===== src/rtl/pc_seq.sv =====
// pc_seq: program-counter sequencer advanced once per rising edge of a slow tick.
// Optional return stack (CALL/RET, stk_err, stk_level) built when PC_STACK_EN is defined.
module pc_seq #(
    parameter int               WIDTH       = 16,
    parameter logic [WIDTH-1:0] RESET_VEC   = '0,
    parameter int               STACK_DEPTH = 4
) (
    input  logic             clk,
    input  logic             reset,
    input  logic             tick_in,
    input  logic [2:0]       op,
    input  logic [WIDTH-1:0] target,
    input  logic             clr_err,
    output logic [WIDTH-1:0] pc,
    output logic             stepped,
    output logic             stk_err,
    output logic [4:0]       stk_level
);

    typedef enum logic [2:0] {
        OP_INC  = 3'b000,
        OP_HOLD = 3'b001,
        OP_JMP  = 3'b010,
        OP_BR   = 3'b011,
        OP_CALL = 3'b100,
        OP_RET  = 3'b101
    } op_e;

    logic             s1_q, s2_q, s3_q;
    logic             step;
    logic [WIDTH-1:0] pc_q, pc_d, pc_inc;
    logic             stepped_q;

    // s3 delays s2 so a tick held high yields a single step
    assign step   = s2_q & ~s3_q;
    assign pc_inc = pc_q + WIDTH'(1);

`ifdef PC_STACK_EN
    localparam int AW = (STACK_DEPTH > 1) ? $clog2(STACK_DEPTH) : 1;

    logic [WIDTH-1:0] stack_q [STACK_DEPTH];
    logic [4:0]       level_q, level_d;
    logic             err_q, err_d, err_set;
    logic             push, pop, full, empty;
    logic [AW-1:0]    wr_idx, rd_idx;

    assign full   = (level_q == 5'(STACK_DEPTH));
    assign empty  = (level_q == 5'd0);
    assign wr_idx = level_q[AW-1:0];
    assign rd_idx = wr_idx - AW'(1);
`endif

    always_comb begin
        pc_d = pc_q;
`ifdef PC_STACK_EN
        push    = 1'b0;
        pop     = 1'b0;
        err_set = 1'b0;
`endif
        if (step) begin
            case (op_e'(op))
                OP_HOLD: pc_d = pc_q;
                OP_JMP:  pc_d = target;
                OP_BR:   pc_d = pc_q + target;
`ifdef PC_STACK_EN
                OP_CALL: begin
                    if (!full) begin
                        push = 1'b1;
                        pc_d = target;
                    end else begin
                        pc_d    = pc_inc;
                        err_set = 1'b1;
                    end
                end
                OP_RET: begin
                    if (!empty) begin
                        pop  = 1'b1;
                        pc_d = stack_q[rd_idx];
                    end else begin
                        pc_d    = pc_inc;
                        err_set = 1'b1;
                    end
                end
`else
                OP_CALL: pc_d = target;
                OP_RET:  pc_d = pc_inc;
`endif
                default: pc_d = pc_inc;
            endcase
        end
    end

    always_ff @(posedge clk or negedge reset) begin
        if (!reset) begin
            s1_q      <= 1'b0;
            s2_q      <= 1'b0;
            s3_q      <= 1'b0;
            pc_q      <= RESET_VEC;
            stepped_q <= 1'b0;
        end else begin
            s1_q      <= tick_in;
            s2_q      <= s1_q;
            s3_q      <= s2_q;
            pc_q      <= pc_d;
            stepped_q <= step;
        end
    end

`ifdef PC_STACK_EN
    // Set beats clear when both land on the same edge
    always_comb begin
        level_d = level_q;
        if (push)
            level_d = level_q + 5'd1;
        else if (pop)
            level_d = level_q - 5'd1;
        err_d = err_set | (err_q & ~clr_err);
    end

    always_ff @(posedge clk or negedge reset) begin
        if (!reset) begin
            level_q <= 5'd0;
            err_q   <= 1'b0;
        end else begin
            level_q <= level_d;
            err_q   <= err_d;
        end
    end

    // Entries need no reset: level_q alone decides which are valid
    always_ff @(posedge clk) begin
        if (push)
            stack_q[wr_idx] <= pc_inc;
    end

    assign stk_err   = err_q;
    assign stk_level = level_q;
`else
    logic unused_clr;
    localparam int unused_depth = STACK_DEPTH;
    assign unused_clr = clr_err;
    assign stk_err    = 1'b0;
    assign stk_level  = 5'd0;
`endif

    assign pc      = pc_q;
    assign stepped = stepped_q;

endmodule


===== config.mk =====
export PLATFORM = ihp-sg13g2
export DESIGN_NAME = pc_seq
export DESIGN_NICKNAME = d
export VERILOG_FILES = /design/src/rtl/pc_seq.sv
export SDC_FILE = /design/constraint.sdc
export NUM_CORES = 1
export LEC_CHECK = 0
export ABC_AREA = 0
export BUFFER_PORTS_ARGS = -buffer_cell sg13g2_buf_1
export CAP_MARGIN = 20
export CORE_ASPECT_RATIO = 0.7
export CORE_MARGIN = 25
export CORE_UTILIZATION = 50
export CTS_BUF_LIST = sg13g2_buf_16
export CTS_CLUSTER_DIAMETER = 100
export DETAILED_ROUTE_END_ITERATION = 16
export PLACE_DENSITY = 0.71
export SYNTH_ARGS = -nofsm -noshare
export SYNTH_HDL_FRONTEND = slang
export SYNTH_SLANG_ARGS = --single-unit

===== constraint.sdc =====
create_clock -name clk -period 3.2 [get_ports clk]
set_input_delay 0.16 -clock clk [delete_from_list [all_inputs] [get_ports clk]]
set_output_delay 0.16 -clock clk [all_outputs]
set_load 0.05 [all_outputs]

===== ihp-sg13g2_excerpts/config.mk =====
# Some lines of ihp-sg13g2/config.mk
# The design's config.mk overrides what is set with ?=.
export DONT_USE_CELLS += \
sg13g2_lgcp_1 \
sg13g2_sighold \
sg13g2_slgcp_1 \
sg13g2_dfrbp_2
export IO_PLACER_V ?= Metal2
export IO_PLACER_H ?= Metal3
export MIN_ROUTING_LAYER    ?= Metal2
export MAX_ROUTING_LAYER    ?= Metal5

===== ihp-sg13g2_excerpts/tech.lef =====
# Some lines of ihp-sg13g2/lef/sg13g2_tech.lef
LAYER Metal2
  TYPE ROUTING ;
  DIRECTION VERTICAL ;
  PITCH 0.48 ;
  WIDTH 0.20 ;
END Metal2
LAYER Metal3
  TYPE ROUTING ;
  DIRECTION HORIZONTAL ;
  PITCH 0.42 ;
  WIDTH 0.20 ;
END Metal3
LAYER Metal4
  TYPE ROUTING ;
  DIRECTION VERTICAL ;
  PITCH 0.48 ;
  WIDTH 0.20 ;
END Metal4
LAYER Metal5
  TYPE ROUTING ;
  DIRECTION HORIZONTAL ;
  PITCH 0.42 ;
  WIDTH 0.20 ;
END Metal5
# Some lines of ihp-sg13g2/lef/sg13g2_stdcell.lef
SITE CoreSite
  CLASS CORE ;
  SIZE 0.48 BY 3.78 ;
END CoreSite

===== ihp-sg13g2_excerpts/setRC.tcl =====
# Some lines of ihp-sg13g2/setRC.tcl
# kohm/um and pF/um, for estimates until the routed wires are extracted.
set_layer_rc -layer Metal2 -resistance 2.53519E-03 -capacitance 1.69121E-04
set_layer_rc -layer Metal3 -resistance 1.54329E-03 -capacitance 1.82832E-04
set_layer_rc -layer Metal4 -resistance 6.31424E-04 -capacitance 1.66454E-04
set_layer_rc -layer Metal5 -resistance 6.84051E-04 -capacitance 8.57431E-05
set_wire_rc -signal -resistance 2.07259E-03 -capacitance 1.73072E-04
set_wire_rc -clock -resistance 2.48603E-03 -capacitance 1.44812E-04

===== ihp-sg13g2_excerpts/cells.lib =====
/* Excerpt of the cell library that the flow read, with its values unchanged. Cells: for some kinds
   of gate, the type with the most total area after synthesis. Some cells of the worst setup path
   after layout are included. Some of that path's arcs have their delay table, with only the index
   points near the path's slews and loads. The other tables are samples, cut to their first index
   points. Everything else is left out. */
/* ihp-sg13g2/lib/sg13g2_stdcell_typ_1p20V_25C.lib */
library (sg13g2_stdcell_typ_1p20V_25C) {
  delay_model : table_lookup;
  capacitive_load_unit (1,pf);
  leakage_power_unit : "1pW";
  time_unit : "1ns";
  voltage_unit : "1V";
  nom_temperature : 25;
  nom_voltage : 1.2;
  operating_conditions (sg13g2_stdcell_typ_1p20V_25C) {
    process : 1;
    temperature : 25;
    voltage : 1.2;
  }
  lu_table_template (TIMING_DELAY_7x7ds1) {
    variable_1 : input_net_transition;
    variable_2 : total_output_net_capacitance;
  }
  power_lut_template (passive_POWER_7x1ds1) {
    variable_1 : input_transition_time;
  }
  cell (sg13g2_a21oi_1) {
    area : 9.072;
    cell_leakage_power : 114.477;
    pin (Y) {
      direction : "output";
      function : "!((A1*A2)+B1)";
      timing () {
        related_pin : "A1";
        timing_sense : negative_unate;
        timing_type : combinational;
        cell_fall (TIMING_DELAY_7x7ds1) {
          index_1 ("0.0186, 0.0966, 0.174");
          index_2 ("0.001, 0.0234");
          values ( \
            "0.0394872, 0.134277", \
            "0.0686326, 0.176287", \
            "0.0868663, 0.213236" \
          );
        }
      }
    }
    pin (A1) {
      direction : "input";
      capacitance : 0.00301392;
    }
    pin (A2) {
      direction : "input";
      capacitance : 0.00304949;
    }
    pin (B1) {
      direction : "input";
      capacitance : 0.00287829;
    }
  }
  cell (sg13g2_buf_1) {
    area : 7.2576;
    cell_leakage_power : 110.317;
    pin (X) {
      direction : "output";
      function : "A";
      timing () {
        related_pin : "A";
        timing_sense : positive_unate;
        timing_type : combinational;
        cell_rise (TIMING_DELAY_7x7ds1) {
          index_1 ("0.174, 0.3294");
          index_2 ("0.001, 0.0234, 0.039");
          values ( \
            "0.103788, 0.170779, 0.214343", \
            "0.132908, 0.202704, 0.246186" \
          );
        }
      }
    }
    pin (A) {
      direction : "input";
      capacitance : 0.00226339;
    }
  }
  cell (sg13g2_dfrbpq_1) {
    area : 48.9888;
    cell_leakage_power : 510.516;
    pin (Q) {
      direction : "output";
      function : "IQ";
    }
    pin (CLK) {
      direction : "input";
      capacitance : 0.00276968;
      internal_power () {
        rise_power (passive_POWER_7x1ds1) {
          index_1 ("0.0186, 0.0966, 0.174");
          values ( \
            "0.0110468, 0.0106605, 0.0106869" \
          );
        }
      }
    }
    pin (D) {
      direction : "input";
      capacitance : 0.00141962;
    }
    pin (RESET_B) {
      direction : "input";
      capacitance : 0.00508666;
    }
    ff (IQ,IQN) {
      clear : "RESET_B'";
      clocked_on : "CLK";
      next_state : "D";
    }
  }
  cell (sg13g2_nand3_1) {
    area : 9.072;
    pin (Y) {
      direction : "output";
      function : "!(A*B*C)";
      timing () {
        related_pin : "B";
        timing_sense : negative_unate;
        timing_type : combinational;
        cell_fall (TIMING_DELAY_7x7ds1) {
          index_1 ("0.0966, 0.174, 0.3294");
          index_2 ("0.001, 0.0234");
          values ( \
            "0.0793009, 0.223065", \
            "0.0964369, 0.254611", \
            "0.119542, 0.308527" \
          );
        }
      }
    }
    pin (A) {
      direction : "input";
      capacitance : 0.00287977;
    }
    pin (B) {
      direction : "input";
      capacitance : 0.00300949;
    }
    pin (C) {
      direction : "input";
      capacitance : 0.00297917;
    }
  }
  cell (sg13g2_nor3_1) {
    area : 9.072;
    pin (Y) {
      direction : "output";
      function : "!(A+B+C)";
      timing () {
        related_pin : "B";
        timing_sense : negative_unate;
        timing_type : combinational;
        cell_fall (TIMING_DELAY_7x7ds1) {
          index_1 ("0.0966, 0.174");
          index_2 ("0.001, 0.0234");
          values ( \
            "0.0555303, 0.123415", \
            "0.071386, 0.158705" \
          );
        }
      }
    }
    pin (A) {
      direction : "input";
      capacitance : 0.00301098;
    }
    pin (B) {
      direction : "input";
      capacitance : 0.00302226;
    }
    pin (C) {
      direction : "input";
      capacitance : 0.00289876;
    }
  }
  cell (sg13g2_o21ai_1) {
    area : 9.072;
    cell_leakage_power : 126.64;
    pin (Y) {
      direction : "output";
      function : "!((A1+A2)*B1)";
      timing () {
        related_pin : "A1";
        timing_sense : negative_unate;
        timing_type : combinational;
        cell_rise (TIMING_DELAY_7x7ds1) {
          index_1 ("0.0186, 0.0966, 0.174");
          index_2 ("0.001, 0.0234, 0.039");
          values ( \
            "0.0668415, 0.223627, 0.330984", \
            "0.0953483, 0.256032, 0.363672", \
            "0.113884, 0.283765, 0.391799" \
          );
        }
      }
    }
    pin (A1) {
      direction : "input";
      capacitance : 0.00337155;
    }
    pin (A2) {
      direction : "input";
      capacitance : 0.0033406;
    }
    pin (B1) {
      direction : "input";
      capacitance : 0.00320963;
    }
  }
}

[The excerpt's cells in the synthesized netlist]
Cells by type
  dfrbpq_1: count 20, total area 979.8 µm²
  o21ai_1: count 75, total area 680.4 µm²
  a21oi_1: count 50, total area 453.6 µm²
  buf_1: count 40, total area 290.3 µm²
  nor3_1: count 25, total area 226.8 µm²
  nand3_1: count 20, total area 181.4 µm²
  other types (26): count 187, total area 1721.6 µm²
  all cells: count 417, total area 4533.9 µm²

[Slew, load and delay along the final worst setup path]
Extracted parasitics: loads include the wires, and delays are computed at the effective capacitance, not at the whole load.
Launch
  path type: input port to flip-flop
  arrival at the input port: 0.1600 ns
Arcs
  buf_1: arc A -> X, transitions fall -> fall, input wire delay 0.0000 ns, slew at the input 0.0001 ns, fanout 3, load 0.0193 pF, cell delay 0.0896 ns
  nand3b_1: arc A_N -> Y, transitions fall -> fall, input wire delay 0.0002 ns, slew at the input 0.0675 ns, fanout 4, load 0.0137 pF, cell delay 0.1739 ns
  o21ai_1: arc A2 -> Y, transitions fall -> rise, input wire delay 0.0001 ns, slew at the input 0.1361 ns, fanout 3, load 0.0157 pF, cell delay 0.2105 ns
  buf_1: arc A -> X, transitions rise -> rise, input wire delay 0.0003 ns, slew at the input 0.1924 ns, fanout 3, load 0.0146 pF, cell delay 0.1482 ns
  a21oi_1: arc A1 -> Y, transitions rise -> fall, input wire delay 0.0002 ns, slew at the input 0.0708 ns, fanout 4, load 0.0196 pF, cell delay 0.1448 ns
  nor3_2: arc B -> Y, transitions fall -> rise, input wire delay 0.0002 ns, slew at the input 0.1326 ns, fanout 5, load 0.0255 pF, cell delay 0.2105 ns
  o21ai_1: arc A2 -> Y, transitions rise -> fall, input wire delay 0.0002 ns, slew at the input 0.1958 ns, fanout 2, load 0.0131 pF, cell delay 0.1460 ns
  o21ai_1: arc A1 -> Y, transitions fall -> rise, input wire delay 0.0001 ns, slew at the input 0.1048 ns, fanout 4, load 0.0214 pF, cell delay 0.2442 ns
  nand3_1: arc B -> Y, transitions rise -> fall, input wire delay 0.0004 ns, slew at the input 0.2391 ns, fanout 2, load 0.0134 pF, cell delay 0.2003 ns
  a221oi_1: arc A1 -> Y, transitions fall -> rise, input wire delay 0.0002 ns, slew at the input 0.1530 ns, fanout 2, load 0.0118 pF, cell delay 0.2488 ns
  o21ai_1: arc A1 -> Y, transitions rise -> fall, input wire delay 0.0002 ns, slew at the input 0.2091 ns, fanout 1, load 0.0042 pF, cell delay 0.1122 ns
  a221oi_1: arc A1 -> Y, transitions fall -> rise, input wire delay 0.0000 ns, slew at the input 0.0652 ns, fanout 4, load 0.0190 pF, cell delay 0.2857 ns
  buf_1: arc A -> X, transitions rise -> rise, input wire delay 0.0004 ns, slew at the input 0.2943 ns, fanout 7, load 0.0288 pF, cell delay 0.2106 ns
  nor3_1: arc B -> Y, transitions rise -> fall, input wire delay 0.0002 ns, slew at the input 0.1248 ns, fanout 1, load 0.0050 pF, cell delay 0.0747 ns
  o21ai_1: arc A2 -> Y, transitions fall -> rise, input wire delay 0.0000 ns, slew at the input 0.0469 ns, fanout 1, load 0.0042 pF, cell delay 0.0924 ns
  o21ai_1: arc A2 -> Y, transitions rise -> fall, input wire delay 0.0000 ns, slew at the input 0.0825 ns, fanout 1, load 0.0034 pF, cell delay 0.0694 ns
  a221oi_1: arc C1 -> Y, transitions fall -> rise, input wire delay 0.0000 ns, slew at the input 0.0571 ns, fanout 1, load 0.0018 pF, cell delay 0.0808 ns
End of the path
  data arrival time: 2.9053 ns
  data required time: 3.1976 ns
  setup slack: 0.2923 ns

==> impl_metrics.tcl <==
set metrics [dict create \
    timing.rr.start "pc[1]" \
    setup_viol 0 \
    pwr-share-comb_pct 41.8 \
    power_density_nw_per_um2 255 \
    hold_viol 0 \
    grt_pass1_vias 3002 \
    p_leak_uw 0.242 \
    grt_pass1_wl_um 18000 \
    slowest_stage "a221oi_1" \
    synth_area_per_cell_um2 10.9 \
    postCtsSetupBuffers 0 \
    die_w_um 164 \
    layout-drive-gt1-share_pct 1.97 \
    place_congestion 0.480 \
    layout_min_cycle_time_ns 2.91 \
    synthesis.area_um2 4530 \
    swShare_pct 37.9 \
    cts_resized 0 \
    endpoint_kind "register" \
    synth.distinct_cells 32 \
    wl_per_cell_um 24.4 \
    holdCritStartpoint "tick_in" \
    crit_fanout 7 \
    tightestPinTransition_ns 0.398 \
    viasPerCell 6.62 \
    post-synth-top-area-cell "dfrbpq_1" \
    skew_ns 0.00168 \
    fmax_mhz 344 \
    crit_buf_inv 3 \
    holdCritPathClass "primary input to register" \
    dp_hpwl_um 8800 \
    taps 0 \
    arrival_ns 2.91 \
    max-slew-margin-rel_pct 84.1 \
    cts_buffer_depth 2 \
    setup_ws_ns 0.292 \
    synth_common_cells "o21ai_1, a21oi_1, buf_1" \
    antennaDiodeCount 0 \
    initial_utilization_pct 52.9 \
    synth.top_cell.area_share_pct 21.6 \
    worst_ir_drop_vdd_uv 2440 \
    io_buffers 38 \
    vias 3018 \
    drc 0 \
    wl_um 11100 \
    yosys_warnings 1 \
    path_clk_slew_ns 0.02 \
    num_io_pins 46 \
    synth-seq-cells 20 \
    yosysMostFrequentCell "o21ai_1" \
    crit_path_start_kind "primary input" \
    power_switching_uw 483 \
    synth_area_leaders "dfrbpq_1, o21ai_1, a21oi_1, buf_1, nand2_1" \
    tns_ns 0 \
    h-tree-depth 2 \
    critPathRequiredTime_ns 3.20 \
    ys.flop_type "dfrbpq_1" \
    clock_latency_ns 0.13 \
    cts_made_buffers 5 \
    drv_slew 0 \
    ant_nets 0 \
    p_clk_share_pct 24.7 \
    tritoncts "built" \
    overflow 0 \
    first_pass_iters 5 \
    rows 20 \
    seq_power_share_pct 33.6 \
    cp_cell_sequence "buf_1 > nand3b_1 > o21ai_1 > buf_1 > a21oi_1 > nor3_2 > o21ai_1 > o21ai_1 > nand3_1 > a221oi_1 > o21ai_1 > a221oi_1 > buf_1 > nor3_1 > o21ai_1 > o21ai_1 > a221oi_1" \
    crit_family "compound AO/OA/AOI/OAI gates" \
    cts_sinks 20 \
    netlist_instances 417 \
    syn_to_final_growth_pct 10.2 \
    yosysSeqAreaShare_pct 21.6 \
    crit_top_cell "o21ai_1" \
    rsz0062_at_grt "false" \
    critical_path_class "primary input to register" \
    cap_viol_max_count 0 \
    grt_max_degree 9 \
    core-area_um2 8560 \
    grt_use_total_pct 7.01 \
    internal_power_uw 792 \
    drv_fanout 0 \
    pre_cts_ws_ns 0.256 \
    die_area_um2 21200 \
    cpPeakStageDelay_ns 0.29 \
    period_share_pct 90.9 \
    nNetsFinal 481 \
    first_iter_violations 212 \
    antenna_found_initial 0 \
    clockRootBuffer "buf_16" \
    worstSetupStartpoint "op[2]" \
    cts_hold_buf 0 \
    die_h_um 130 \
    status "complete, no violations" \
]
[layout make-up]
cell class | instances | area [um2]
tie | 6 | 43.5
multi-input combinational | 324 | 3070
inverter | 29 | 158
clock buffer | 5 | 227
timing repair buffer | 72 | 523
fill | 514 | 3570
sequential | 20 | 980
[stage by stage]
stage | instance area [um2] | instances | power [uW] | util (%) | hold WS, ns
floorplan | 4570 | 422 | 836 | - | 0.184
global placement | 4770 | 451 | 939 | 55.7 | 0.185
detailed placement | 4770 | 451 | 951 | 55.7 | 0.188
CTS | 5000 | 456 | 1270 | 58.3 | 0.0961
global route | 5000 | 456 | 1350 | 58.3 | 0.0947
finish | 5000 | 456 | 1280 | 58.3 | 0.107
[cells by family (layout without fill, tap and decap cells)]
group,count (synthesis),in the layout,share of synthesized area [%]
AO/OA/AOI/OAI,150,150,32.1
XOR/XNOR,1,1,0.320
buffers and inverters,72,106,10.6
flip-flops,20,20,21.6
multiplexers,7,7,2.80
other,1,6,0.160
AND/OR/NAND/NOR,166,166,32.4
[path summary, 6_finish.rpt]
path / to / slack [ns] / depth (start not counted)
max: pc[15] / 0.29 / 17
min: s1_q / 0.11 / 1
max reg2reg: pc[15] / 0.39 / 16
min reg2reg: s2_q / 0.19 / 0
max in group asynchronous: pc[8] / 2.57 / 2
min in group asynchronous: pc[0] / 0.30 / 1
[per-layer routing]
metal	part of all wire, %	GRT usage [%]	routed length, um
Metal4	4.9	0.310	544
Metal2	48	16.3	5310
Metal5	0.13	0	14
Metal3	47	11.9	5260
[worst reg2reg max path: stages, from the launching register on]
cell and delay, ns:
dfrbpq_1 0.23, and2_1 0.10, o21ai_1 0.08, buf_1 0.15, a21oi_1 0.14, nor3_2 0.21
o21ai_1 0.15, o21ai_1 0.24, nand3_1 0.20, a221oi_1 0.25, o21ai_1 0.11, a221oi_1 0.29
buf_1 0.21, nor3_1 0.07, o21ai_1 0.09, o21ai_1 0.07, a221oi_1 0.08
[registers in the layout, indices dropped and copies added, names as in the netlist]
name	flops
pc	16
s1_q	1
s2_q	1
s3_q	1
stepped	1
[cell usage in the layout, fill, tap and decap left out, types with 5 or more instances in the layout]
cell type  Yosys  routed
dfrbpq_1      20      20
a22oi_1        8       8
nor4_1         8       8
buf_16         0       5
a221oi_1      10      10
buf_1         40      72
nand3_1       20      20
o21ai_1       75      75
mux2_1         7       7
and2_1        14      14
nor3_1        25      25
a21o_1         6       6
a21oi_1       50      50
nor2_1        31      31
inv_1         29      29
tielo          1       6
nand2_1       39      39
[power groups by stage]
stage               Clock, uW  Sequential, uW  Combinational (uW)
CTS                       318             428                 527
floorplan                   0             489                 348
global route              329             435                 584
detailed placement          0             430                 521
global placement            0             429                 510
finish                    314             428                 533
(Power assumes the default switching activity.)
